--- src/rtl/dist_pkg.sv ---
// -----------------------------------------------------------------------------
// dist_pkg
// Shared definitions for the distance datapath: the square-root FSM state
// encoding and the sum/root widths agreed between the accumulator, the
// controller and the square-root unit.
// No ports (package).
// -----------------------------------------------------------------------------
package dist_pkg;

   localparam int DIST_SUM_WIDTH  = 32;
   localparam int DIST_ROOT_WIDTH = 16;

   typedef enum logic [1:0] {
      SQ_IDLE = 2'd0,
      SQ_CALC = 2'd1,
      SQ_DONE = 2'd2
   } sq_state_t;

endpackage : dist_pkg

--- src/rtl/sqrt_iter_step.sv ---
// -----------------------------------------------------------------------------
// sqrt_iter_step
// One combinational step of the restoring digit-by-digit square root: brings
// down the next two radicand bits, trial-subtracts {root,01} and appends the
// resulting root bit.
// Ports:
//   i_rem       [W+1:0]  current partial remainder
//   i_root      [W-1:0]  current partial root
//   i_bits      [1:0]    next two radicand bits (MSB first)
//   o_rem_next  [W+1:0]  remainder after this step
//   o_root_next [W-1:0]  root after this step
// -----------------------------------------------------------------------------
module sqrt_iter_step #(
   parameter int W = 16
) (
   input  logic [W+1:0] i_rem,
   input  logic [W-1:0] i_root,
   input  logic [1:0]   i_bits,
   output logic [W+1:0] o_rem_next,
   output logic [W-1:0] o_root_next
);

   logic [W+1:0] w_r2;
   logic [W+1:0] w_t;
   logic [W+1:0] w_diff;
   logic         w_take;

   // The remainder is bounded by 2*root+1, so its top two bits are always zero
   // when they would be shifted out here.
   logic w_unused_rem_hi;
   assign w_unused_rem_hi = ^i_rem[W+1:W];

   assign w_r2   = {i_rem[W-1:0], i_bits};
   assign w_t    = {i_root, 2'b01};
   assign w_take = (w_r2 >= w_t);
   assign w_diff = w_r2 - w_t;

   always_comb begin
      o_rem_next  = w_r2;
      o_root_next = {i_root[W-2:0], 1'b0};
      if (w_take) begin
         o_rem_next  = w_diff;
         o_root_next = {i_root[W-2:0], 1'b1};
      end
   end

endmodule : sqrt_iter_step

--- src/rtl/dist_sqrt_unit.sv ---
// -----------------------------------------------------------------------------
// dist_sqrt_unit
// Iterative integer square root, floor(sqrt(DIN_Sqrt)), one root bit per clock.
// Level handshake: controller holds EN_Sqrt high until it sees RDY_Sqrt, then
// drops it; dropping EN_Sqrt mid-calculation aborts without a result.
// Ports:
//   clk        clock, all state on posedge
//   RST        synchronous active-high reset
//   EN_Sqrt    start/hold level from controller
//   DIN_Sqrt   [IN_WIDTH-1:0]   radicand, sampled only at the capture edge
//   RDY_Sqrt   result valid (registered)
//   DOUT_Sqrt  [IN_WIDTH/2-1:0] floor square root (registered, holds last result)
// -----------------------------------------------------------------------------
module dist_sqrt_unit
   import dist_pkg::*;
#(
   parameter int IN_WIDTH = DIST_SUM_WIDTH
) (
   input  logic                    clk,
   input  logic                    RST,
   input  logic                    EN_Sqrt,
   input  logic [IN_WIDTH-1:0]     DIN_Sqrt,
   output logic                    RDY_Sqrt,
   output logic [IN_WIDTH/2-1:0]   DOUT_Sqrt
);

   localparam int OUT_WIDTH = IN_WIDTH / 2;
   localparam int ITER_W    = $clog2(OUT_WIDTH) + 1;
   localparam logic [ITER_W-1:0] ITER_LAST = ITER_W'(OUT_WIDTH - 1);

   sq_state_t              r_state;
   logic [IN_WIDTH-1:0]    r_rad;
   logic [OUT_WIDTH+1:0]   r_rem;
   logic [OUT_WIDTH-1:0]   r_root;
   logic [ITER_W-1:0]      r_iter;
   logic                   r_rdy;
   logic [OUT_WIDTH-1:0]   r_dout;

   logic [OUT_WIDTH+1:0]   w_rem_next;
   logic [OUT_WIDTH-1:0]   w_root_next;

   sqrt_iter_step #(
      .W (OUT_WIDTH)
   ) u_step (
      .i_rem       (r_rem),
      .i_root      (r_root),
      .i_bits      (r_rad[IN_WIDTH-1:IN_WIDTH-2]),
      .o_rem_next  (w_rem_next),
      .o_root_next (w_root_next)
   );

   always_ff @(posedge clk) begin
      if (RST) begin
         r_state <= SQ_IDLE;
         r_rad   <= '0;
         r_rem   <= '0;
         r_root  <= '0;
         r_iter  <= '0;
         r_rdy   <= 1'b0;
         r_dout  <= '0;
      end else begin
         case (r_state)
            SQ_IDLE: begin
               r_rdy <= 1'b0;
               if (EN_Sqrt) begin
                  r_rad   <= DIN_Sqrt;
                  r_rem   <= '0;
                  r_root  <= '0;
                  r_iter  <= '0;
                  r_state <= SQ_CALC;
               end
            end
            SQ_CALC: begin
               if (!EN_Sqrt) begin
                  // Abort: no step on this edge, previous result is kept.
                  r_rdy   <= 1'b0;
                  r_state <= SQ_IDLE;
               end else begin
                  r_rem  <= w_rem_next;
                  r_root <= w_root_next;
                  r_rad  <= {r_rad[IN_WIDTH-3:0], 2'b00};
                  r_iter <= r_iter + ITER_W'(1);
                  if (r_iter == ITER_LAST) begin
                     r_dout  <= w_root_next;
                     r_rdy   <= 1'b1;
                     r_state <= SQ_DONE;
                  end
               end
            end
            SQ_DONE: begin
               // Stay here while EN is held; a new run needs EN low for an edge.
               if (!EN_Sqrt) begin
                  r_rdy   <= 1'b0;
                  r_state <= SQ_IDLE;
               end
            end
            default: begin
               r_rdy   <= 1'b0;
               r_state <= SQ_IDLE;
            end
         endcase
      end
   end

   assign RDY_Sqrt  = r_rdy;
   assign DOUT_Sqrt = r_dout;

endmodule : dist_sqrt_unit

--- config.mk ---
export PLATFORM = asap7
export DESIGN_NAME = dist_sqrt_unit
export DESIGN_NICKNAME = d
export VERILOG_FILES = /design/src/rtl/dist_pkg.sv /design/src/rtl/sqrt_iter_step.sv /design/src/rtl/dist_sqrt_unit.sv
export SDC_FILE = /design/constraint.sdc
export NUM_CORES = 1
export LEC_CHECK = 0
export ABC_AREA = 1
export BUFFER_PORTS_ARGS = -buffer_cell BUFx2_ASAP7_75t_R
export CAP_MARGIN = 20
export CORE_MARGIN = 1.5
export CORE_UTILIZATION = 40
export CORNER = BC
export CTS_CLUSTER_SIZE = 40
export DETAILED_ROUTE_END_ITERATION = 8
export GPL_TIMING_DRIVEN = 0
export PLACE_DENSITY = 0.6
export SLEW_MARGIN = 30
export SYNTH_ARGS = -nofsm -noshare
export SYNTH_HDL_FRONTEND = slang
export SYNTH_HIERARCHICAL = 1
export SYNTH_MINIMUM_KEEP_SIZE = 0
export SYNTH_SLANG_ARGS = --single-unit
--- constraint.sdc ---
# times in ps, capacitances in fF
create_clock -name clk -period 260 [get_ports clk]
set_input_delay 52 -clock clk [delete_from_list [all_inputs] [get_ports clk]]
set_output_delay 52 -clock clk [all_outputs]
set_load 1 [all_outputs]
==> metrics, run 1 <==
status=completed; Slew HR=between 70% and 80%; M4 routed WL=79 µm; crit path max fanout=16; Pre-antenna DRT Iters=2; sequential share of power=just over 30%; CP arrival=about 300 ps; die width=roughly 18 µm; FP Rows=53; first-pass GRT wire length=2610 µm; Final #Nets=between 800 and 900; grt ovf=0; logic gate share of total power=52.3%; # DRC=0; max-slew violation count=0; initial DRC count=89; Starting Density=between 40% and 50%; crit path cell chain=INVx2 -> XOR2x2 -> INVx1 -> AOI21x1 -> OAI21x1 -> AOI21x1 -> OAI21x1 -> AOI21x1 -> BUFx10 -> BUFx12f -> NAND2x2 -> OAI21x1 -> AOI22x1 -> NOR2x1; r2r startpoint=r_rem[9]; PwrDens=roughly 19000 nW/µm²; Lkg Pwr=approximately 59 nW; Period Utilization, post-route=a little over nine tenths; H-tree lvl count=3; Post-Place Worst Slack=-14.3 ps; RSZ-0062 raised after global routing=false; register area=approximately 26 µm²; Hold Crit Start=DIN_Sqrt[0]; Crit. End Element=flop; Die Y=~18 µm; max cap viols=0; WL/cell=~1.8 µm; CP max stage delay=~40 ps; Clock power frac=~17%; Syn Nets=735; Slowest-stage cell, CP=DFFHQNx1; Antenna Nets Post-Route=0; Post-Syn Area=~85 µm²; Syn-to-layout area delta=10.6%; net switching power=about 720 µW; clock sink count=88; I/O pin count=52; Final Setup Violations=0; # port buffers=50; maximum vdd drop=roughly 8.5 mV; DR vias/cell=6.18; fraction of layout cells with a size suffix above 1=34.2%; hold crit path type=in2reg; Sw Share=40.0%; largest net degree at the start of global routing=17; Yosys warning total=33; Overall Global Routing Usage=6.52%; fill count=about 1100; Ant. Diodes=0; Inserted Clock Buffers=9; clk slew on worst S/H paths=between 15 and 20 ps; Clock Tree Root=BUFx4; Core ar.=~210 µm²; Worst-Skew Late Latency=roughly 49 ps; Synth Area per Inst=roughly 0.12 µm²; internal power=around 1.1 mW; DP Area=approximately 90 µm²; Final Skew=around 3.5 ps; clk buf depth=2; CP startpoint=r_rem[9]; routability cong.=between 0.5 and 0.6; WL M3=between 800 and 900 µm; startpoint type of the worst setup path=flop; Crit Path Class=reg2reg; wl on M2=around 660 µm; fin area=93.9 µm²; setup slack, reg-to-reg=9 ps; Hold Vio Cnt, Final=0; number of global-route vias before repair=roughly 5500; TritonCTS clock tree=done; Worst EP required=300 ps; post-layout minimum cycle time=about 250 ps; Gate Count Post-Synth=699; placed cells=about 860; Finished Layout Cells=875; Worst Max-Slew Pin Slew=65.5 ps; Total Wirelength=1580 µm; DP HPWL=around 1200 µm; total number of vias=about 5400; Final WS setup=8.79 ps; fmax=around 4.0 GHz; die area=~310 µm²; multi-input gate area in the final layout=roughly 48 µm²
==> routing by layer <==
layer	GRT usage (%)	part of all wire (%)	vias up
M7	0	0	-
M6	0	0	0
M5	1.41	2.3	0
M4	2.14	5.0	32
M3	13.8	51	151
M2	14.2	42	2912
M1	-	-	2313
==> worst max-delay path, delay by kind of cell, from the launching register on <==
family                 cells  cell delay [ps]
AO/OA/AOI/OAI              7               79
XOR/XNOR                   1               31
buffers and inverters      4               68
flip-flops                 1               40
AND/OR/NAND/NOR            2               17
==> sequential cells by signal, indices dropped and copies added (netlist names) <==
name / count
r_iter: 5
r_rad: 32
r_state: 2
r_rem: 16
RDY_Sqrt: 1
r_root: 16
DOUT_Sqrt: 16
==> power by group through the flow <==
stage / Sequential, mW / Clock (mW) / Combinational [mW]
CTS: 0.557 / 0.303 / 0.934
global route: 0.558 / 0.318 / 0.983
finish: 0.557 / 0.298 / 0.939
global placement: 0.575 / 0 / 0.944
floorplan: 0.573 / 0 / 0.867
detailed placement: 0.575 / 0 / 0.950
==> repair_timing <==
item	4_1_cts	5_1_grt
setup endpoints to repair	2	10
resized for setup	20	3
hold buffers	0	0
pin swaps	2	3
setup buffers	3	3
endpoints found under the hold margin	0	0
==> through the flow <==
step	utilization, %	hold slack (ps)	power (mW)	setup TNS (ps)
5_1_grt	45.2	11.8	1.86	0
2_1_floorplan	-	35.2	1.44	0
6_report	45.2	14.1	1.79	0
3_3_place_gp	44.1	36.5	1.52	-20.0
3_5_place_dp	44.1	36.4	1.53	-19.6
4_1_cts	45.0	12.3	1.79	0
==> path summary, 6_finish.rpt <==
check,cells after the start,end
setup / recovery,14,r_rem[10]
setup reg to reg,14,r_rem[10]
hold / removal,3,r_rad[0]
hold reg to reg,1,RDY_Sqrt
==> area by class of cell <==
class | instances | share of cell area (%)
timing repair buffer | 56 | 4.44
sequential | 88 | 27.3
clock buffer | 13 | 1.38
buffer | 54 | 5.40
inverter | 147 | 7.39
clock inverter | 2 | 0.186
multi-input combinational | 409 | 50.6
tap | 106 | 3.29
==> placed cells by master, fill, tap and decap left out, drive strengths merged <==
master,count
FA,1
AOI22,18
INV,149
NAND2,53
NAND3,3
AO21,38
AND2,28
AOI21,58
OA21,19
XNOR2,13
BUF,123
OR2,2
XOR2,22
AND3,8
AO22,26
DFFHQN,88
NOR2,47
OAI21,47
AOI211,5
NOR3,16
MAJ,5
Power figures use the tool's default switching activity.
==> run 2: changes to the inputs <==
--- a/config.mk
+++ b/config.mk
@@ -5,7 +5,6 @@
 export SDC_FILE = /design/constraint.sdc
 export NUM_CORES = 1
 export LEC_CHECK = 0
-export ABC_AREA = 1
 export BUFFER_PORTS_ARGS = -buffer_cell BUFx2_ASAP7_75t_R
 export CAP_MARGIN = 20
 export CORE_MARGIN = 1.5
@@ -13,6 +12,7 @@
 export CORNER = BC
 export CTS_CLUSTER_SIZE = 40
 export DETAILED_ROUTE_END_ITERATION = 8
+export GPL_ROUTABILITY_DRIVEN = 0
 export GPL_TIMING_DRIVEN = 0
 export PLACE_DENSITY = 0.6
 export SLEW_MARGIN = 30
==> metrics, run 2 <==
multi-input gate area in the final layout=45.4 µm² (-4.5%); initial DRC count=77 (-13%); Die Y=17.1 µm (-2.7%); register area=25.7 µm² (unchanged); # DRC=0 (unchanged); Inserted Clock Buffers=9 (unchanged); H-tree lvl count=3 (unchanged); failing checks=setup timing; Overall Global Routing Usage=6.37% (-0.15 points); Slowest-stage cell, CP=DFFHQNx1; Crit. End Element=flop; RSZ-0062 raised after global routing=true; Final WS setup=-19.9 ps (-28.7 ps); clk slew on worst S/H paths=20 ps (about the same); largest net degree at the start of global routing=15 (-2); TritonCTS clock tree=done; startpoint type of the worst setup path=flop; Post-Place Worst Slack=-37.7 ps (-23.4 ps); number of global-route vias before repair=5339 (-2.6%); Final Skew=4.61 ps (+1.11 ps); CP arrival=320 ps (+29 ps); max-slew violation count=0 (unchanged); clock sink count=88 (unchanged); Total Wirelength=1570 µm (-0.82%); Synth Area per Inst=0.129 µm² (+6.3%); CP max stage delay=36 ps (-3 ps); WL/cell=1.91 µm (+5.7%); commonest cells after routing, fill and taps aside=BUFx2 (99), DFFHQNx1 (88), INVx1 (66), NAND2x1 (59), OA211x2 (51); clk buf depth=2 (unchanged); Gate Count Post-Synth=616 (-12%); Hold Vio Cnt, Final=0 (unchanged); die area=293 µm² (-5.3%); Final #Nets=751 (-6.2%); Period Utilization, post-route=108% (+11 points); total number of vias=5575 (+3.1%); Lkg Pwr=61.4 nW (+3.5%); Syn Nets=652 (-11%); Antenna Nets Post-Route=0 (unchanged); status=finished, violations left; Syn-to-layout area delta=15.4%; Hold Buf Count CTS=0 (unchanged); Post-Syn Area=79.6 µm² (-6.4%); PnR Total Power=1.67 mW (-6.9%); crit path cell chain=INVx1 -> BUFx3 -> XOR2x2 -> OR4x1 -> OR3x1 -> AND3x4 -> AO21x1 -> BUFx6f -> BUFx4f -> AO21x1 -> XNOR2x2 -> AO22x1 -> AND2x2; fmax=3.57 GHz (-10%); Clock Tree Root=BUFx4; Worst Max-Slew Pin Slew=47.3 ps (-18.2 ps); # port buffers=50 (unchanged); fill count=1001 (-6.2%); max cap viols=0 (unchanged); Worst EP required=300 ps (about the same); Slew HR=85.2% (+5.7 points); crit path max fanout=8 (-8); PwrDens=18200 nW/µm² (-4.8%); Finished Core Util=47.5% (+2.3 points); Crit Path Class=reg2reg; Starting Density=41.2% (+0.28 points); DR vias/cell=6.79 (+9.9%); Yosys warning total=33 (unchanged); grt ovf=0 (unchanged); crit-path most repeated cell=AO21x1; die width=17.1 µm (-2.7%); Largest register FFs=32 (unchanged); fraction of layout cells with a size suffix above 1=49.4% (+15 points); Final Setup Violations=17 (+17); Core ar.=193 µm² (-7.0%); most common cell after layout, fill and taps aside=BUFx2; maximum vdd drop=5.17 mV (-39%); hold crit path type=in2reg; Ant. Diodes=0 (unchanged); post-layout minimum cycle time=280 ps (+28.7 ps); first-pass GRT wire length=2520 µm (-3.8%); I/O pin count=52 (unchanged); FP Rows=51 (-3.8%); Pre-antenna DRT Iters=4 (+2); Largest Register=r_rad; Worst-Skew Late Latency=49 ps (about the same); DP HPWL=1170 µm (-6.1%)
run 2: metrics by stage:
stage / hold WS [ps] / setup TNS, ps / area, µm² / instances
2_1_floorplan: 38.0 / -148 / 79.6 / 616
3_3_place_gp: 39.2 / -416 / 86.2 / 768
3_5_place_dp: 39.1 / -440 / 86.2 / 768
4_1_cts: 11.0 / -168 / 90.4 / 807
5_1_grt: 11.4 / -335 / 91.8 / 821
6_report: 12.7 / -211 / 91.8 / 821
run 2: worst paths after layout:
check	end	startpoint	slack, ps	cells after the start
setup / recovery	r_rem[3]	r_rem[9]	-20	13
hold / removal	r_rad[2]	RST	13	2
setup reg to reg	r_rem[3]	r_rem[9]	-20	13
hold reg to reg	r_rad[2]	r_rad[2]	40	1
run 2: power breakdown:
part | switching (mW) | internal [mW]
logic | 0.341 | 0.490
registers | 0.0127 | 0.540
clock network | 0.183 | 0.104
run 2: per-layer routing:
layer / up-vias / global-route usage, % / routed length, µm
M1: 2274 / - / -
M2: 3044 / 14.0 / 646
M3: 213 / 13.2 / 783
M4: 44 / 2.14 / 104
M5: 0 / 1.43 / 31
M6: 0 / 0 / 0
M7: - / 0 / 0
run 2: critical path: cells and delay by family (launching register included):
kind,cells,cell delay [ps]
buffers and inverters,4,55
AND/OR/NAND/NOR,4,91
AO/OA/AOI/OAI,3,49
flip-flops,1,36
XOR/XNOR,2,39
run 2: layout make-up:
| cell class | count | share of cell area [%] |
|---|---|---|
| inverter | 86 | 4.41 |
| clock inverter | 4 | 0.619 |
| clock buffer | 11 | 1.16 |
| buffer | 59 | 5.38 |
| timing repair buffer | 90 | 7.83 |
| tap | 102 | 3.24 |
| multi-input combinational | 381 | 49.4 |
| sequential | 88 | 27.9 |
run 2: what timing repair did:
| action | CTS | global route |
|---|---|---|
| hold endpoints to repair | 0 | 0 |
| resized for setup | 21 | 7 |
| pin swaps | 22 | 10 |
| setup buffers | 25 | 13 |
| gates cloned | 0 | 2 |
| setup endpoints to repair | 18 | 17 |
==> run 3: changes to the inputs <==
--- a/config.mk
+++ b/config.mk
@@ -14,7 +14,7 @@
 export DETAILED_ROUTE_END_ITERATION = 8
 export GPL_ROUTABILITY_DRIVEN = 0
 export GPL_TIMING_DRIVEN = 0
-export PLACE_DENSITY = 0.6
+export PLACE_DENSITY = 0.58
 export SLEW_MARGIN = 30
 export SYNTH_ARGS = -nofsm -noshare
 export SYNTH_HDL_FRONTEND = slang
==> constraint.sdc (replaced) <==
# times in ps, capacitances in fF
create_clock -name clk -period 340 [get_ports clk]
set_input_delay 68 -clock clk [delete_from_list [all_inputs] [get_ports clk]]
set_output_delay 68 -clock clk [all_outputs]
set_load 1 [all_outputs]
==> metrics, run 3 (same netlist as run 2, synthesis figures left out) <==
commonest cells after routing, fill and taps aside=BUFx2 (98), DFFHQNx1 (88), INVx1 (86), NAND2x1 (59), OA211x2 (51); Starting Density=41.2% (unchanged); internal power=860 µW (-24%); first-pass GRT wire length=2440 µm (-2.8%); Overall Global Routing Usage=6.24% (-0.14 points); clk buf depth=2 (unchanged); # DRC=0 (unchanged); Hold Vio Cnt, Final=0 (unchanged); multi-input gate area in the final layout=45.2 µm² (-0.29%); Post-Place Worst Slack=40.3 ps (+78.0 ps); fill count=1017 (+1.6%); Sw Share=31.5% (-0.57 points); post-CTS setup buffers=0 (-100%); Hold Buf Count CTS=0 (unchanged); Largest Register=r_rad; Pre-antenna DRT Iters=4 (unchanged); register area=25.7 µm² (unchanged); startpoint type of the worst setup path=flop; fraction of layout cells with a size suffix above 1=43.4% (-6.0 points); Crit Path Class=reg2reg; Clock Tree Root=BUFx4; net switching power=396 µW (-26%); Final WS setup=40.6 ps (+60.5 ps); RSZ-0062 raised after global routing=false; Syn-to-layout area delta=11.3%; DR vias/cell=6.90 (+1.7%); Final Skew=4.22 ps (-0.394 ps); fmax=3.34 GHz (-6.5%); max cap viols=0 (unchanged); grt ovf=0 (unchanged); total number of vias=5413 (-2.9%); Worst-Skew Late Latency=50 ps (about the same); crit path max fanout=9 (+1); Lkg Pwr=57.6 nW (-6.2%); sequential share of power=33.6% (+0.5 points); PwrDens=14200 nW/µm² (-22%); DP HPWL=1170 µm (+0.34%); H-tree lvl count=3 (unchanged); Period Utilization, post-route=88.1% (-20 points); Die Y=17.1 µm (unchanged); Worst Max-Slew Pin Slew=48.3 ps (+0.952 ps); Slew HR=84.9% (-0.30 points); Ant. Diodes=0 (unchanged); Final Setup Violations=0 (-17); WHS=28.0 ps (+15.2 ps); PnR Total Power=1.26 mW (-25%); Inserted Clock Buffers=9 (unchanged); maximum vdd drop=3.75 mV (-27%); WL/cell=1.92 µm (+0.51%); post-CTS resize count=0 (-100%); hold crit path type=in2reg; clock sink count=88 (unchanged); Final #Nets=713 (-5.1%); Clock power frac=23.2% (+6.0 points); most common cell after layout, fill and taps aside=BUFx2; # port buffers=50 (unchanged); number of global-route vias before repair=5095 (-4.6%); Total Wirelength=1500 µm (-4.0%); die area=293 µm² (unchanged); CP arrival=341 ps (+21 ps); TritonCTS clock tree=done; Crit. End Element=flop; initial DRC count=112 (+45%); die width=17.1 µm (unchanged); logic gate share of total power=43.2% (-6.5 points); clk slew on worst S/H paths=21 ps (about the same); I/O pin count=52 (unchanged); setup TNS=0 ps (+211 ps); Largest register FFs=32 (unchanged); max-slew violation count=0 (unchanged); status=completed; FP Rows=51 (unchanged); Antenna Nets Post-Route=0 (unchanged); post-layout minimum cycle time=299 ps (+19.5 ps); Core ar.=193 µm² (unchanged); Worst EP required=382 ps (+81 ps); largest net degree at the start of global routing=16 (+1)
==> run 3: critical path: stages (launching register included) <==
cell	delay [ps]
DFFHQNx1	37
INVx1	22
XOR2x2	31
OR4x1	26
OR4x1	34
AO31x2	19
AO21x1	15
BUFx3	19
BUFx6f	18
AO32x1	24
OAI22x1	11
AO22x1	18
AND2x2	15
==> run 3: per-layer routing <==
metal  routed length, µm  part of all wire (%)  track usage [%]  vias up
M4                    98                   6.5             2.41       45
M5                    32                   2.1             1.46        0
M1                     -                     -                -     2199
M6                     0                     0                0        0
M7                     0                     0                0        -
M2                   643                    43             14.2     2968
M3                   728                    48             12.3      201
==> run 3: final cells by class <==
type	instances	area share [%]
clock inverters	3	0.609
well taps	102	3.36
clock buffers	13	2.06
flip-flops and latches	88	29.0
plain buffers	61	5.53
multi-input cells	381	51.1
repair buffers	50	4.12
inverters	86	4.25
==> run 3: per-stage QoR <==
stage / std cells / area, µm² / utilization (%)
finish: 784 / 88.5 / 45.8
global route: 784 / 88.5 / 45.8
CTS: 784 / 88.5 / 45.8
detailed placement: 768 / 86.2 / 44.6
global placement: 768 / 86.2 / 44.6
floorplan: 616 / 79.6 / -
==> run 3: power groups by stage <==
stage               registers (mW)  logic, mW  clock network [mW]
CTS                          0.422      0.544               0.297
global route                 0.423      0.566               0.309
floorplan                    0.436      0.488                   0
finish                       0.422      0.543               0.292
global placement             0.437      0.542                   0
detailed placement           0.437      0.542                   0
==> run 3: final timing paths <==
path                   from         to  slack [ps]  cells after the start
setup / recovery   r_rem[3]  r_rem[15]          41                     12
setup reg to reg   r_rem[3]  r_rem[15]          41                     12
hold / removal          RST   r_rad[2]          28                      2
hold reg to reg   r_rad[17]  r_rad[17]          40                      1
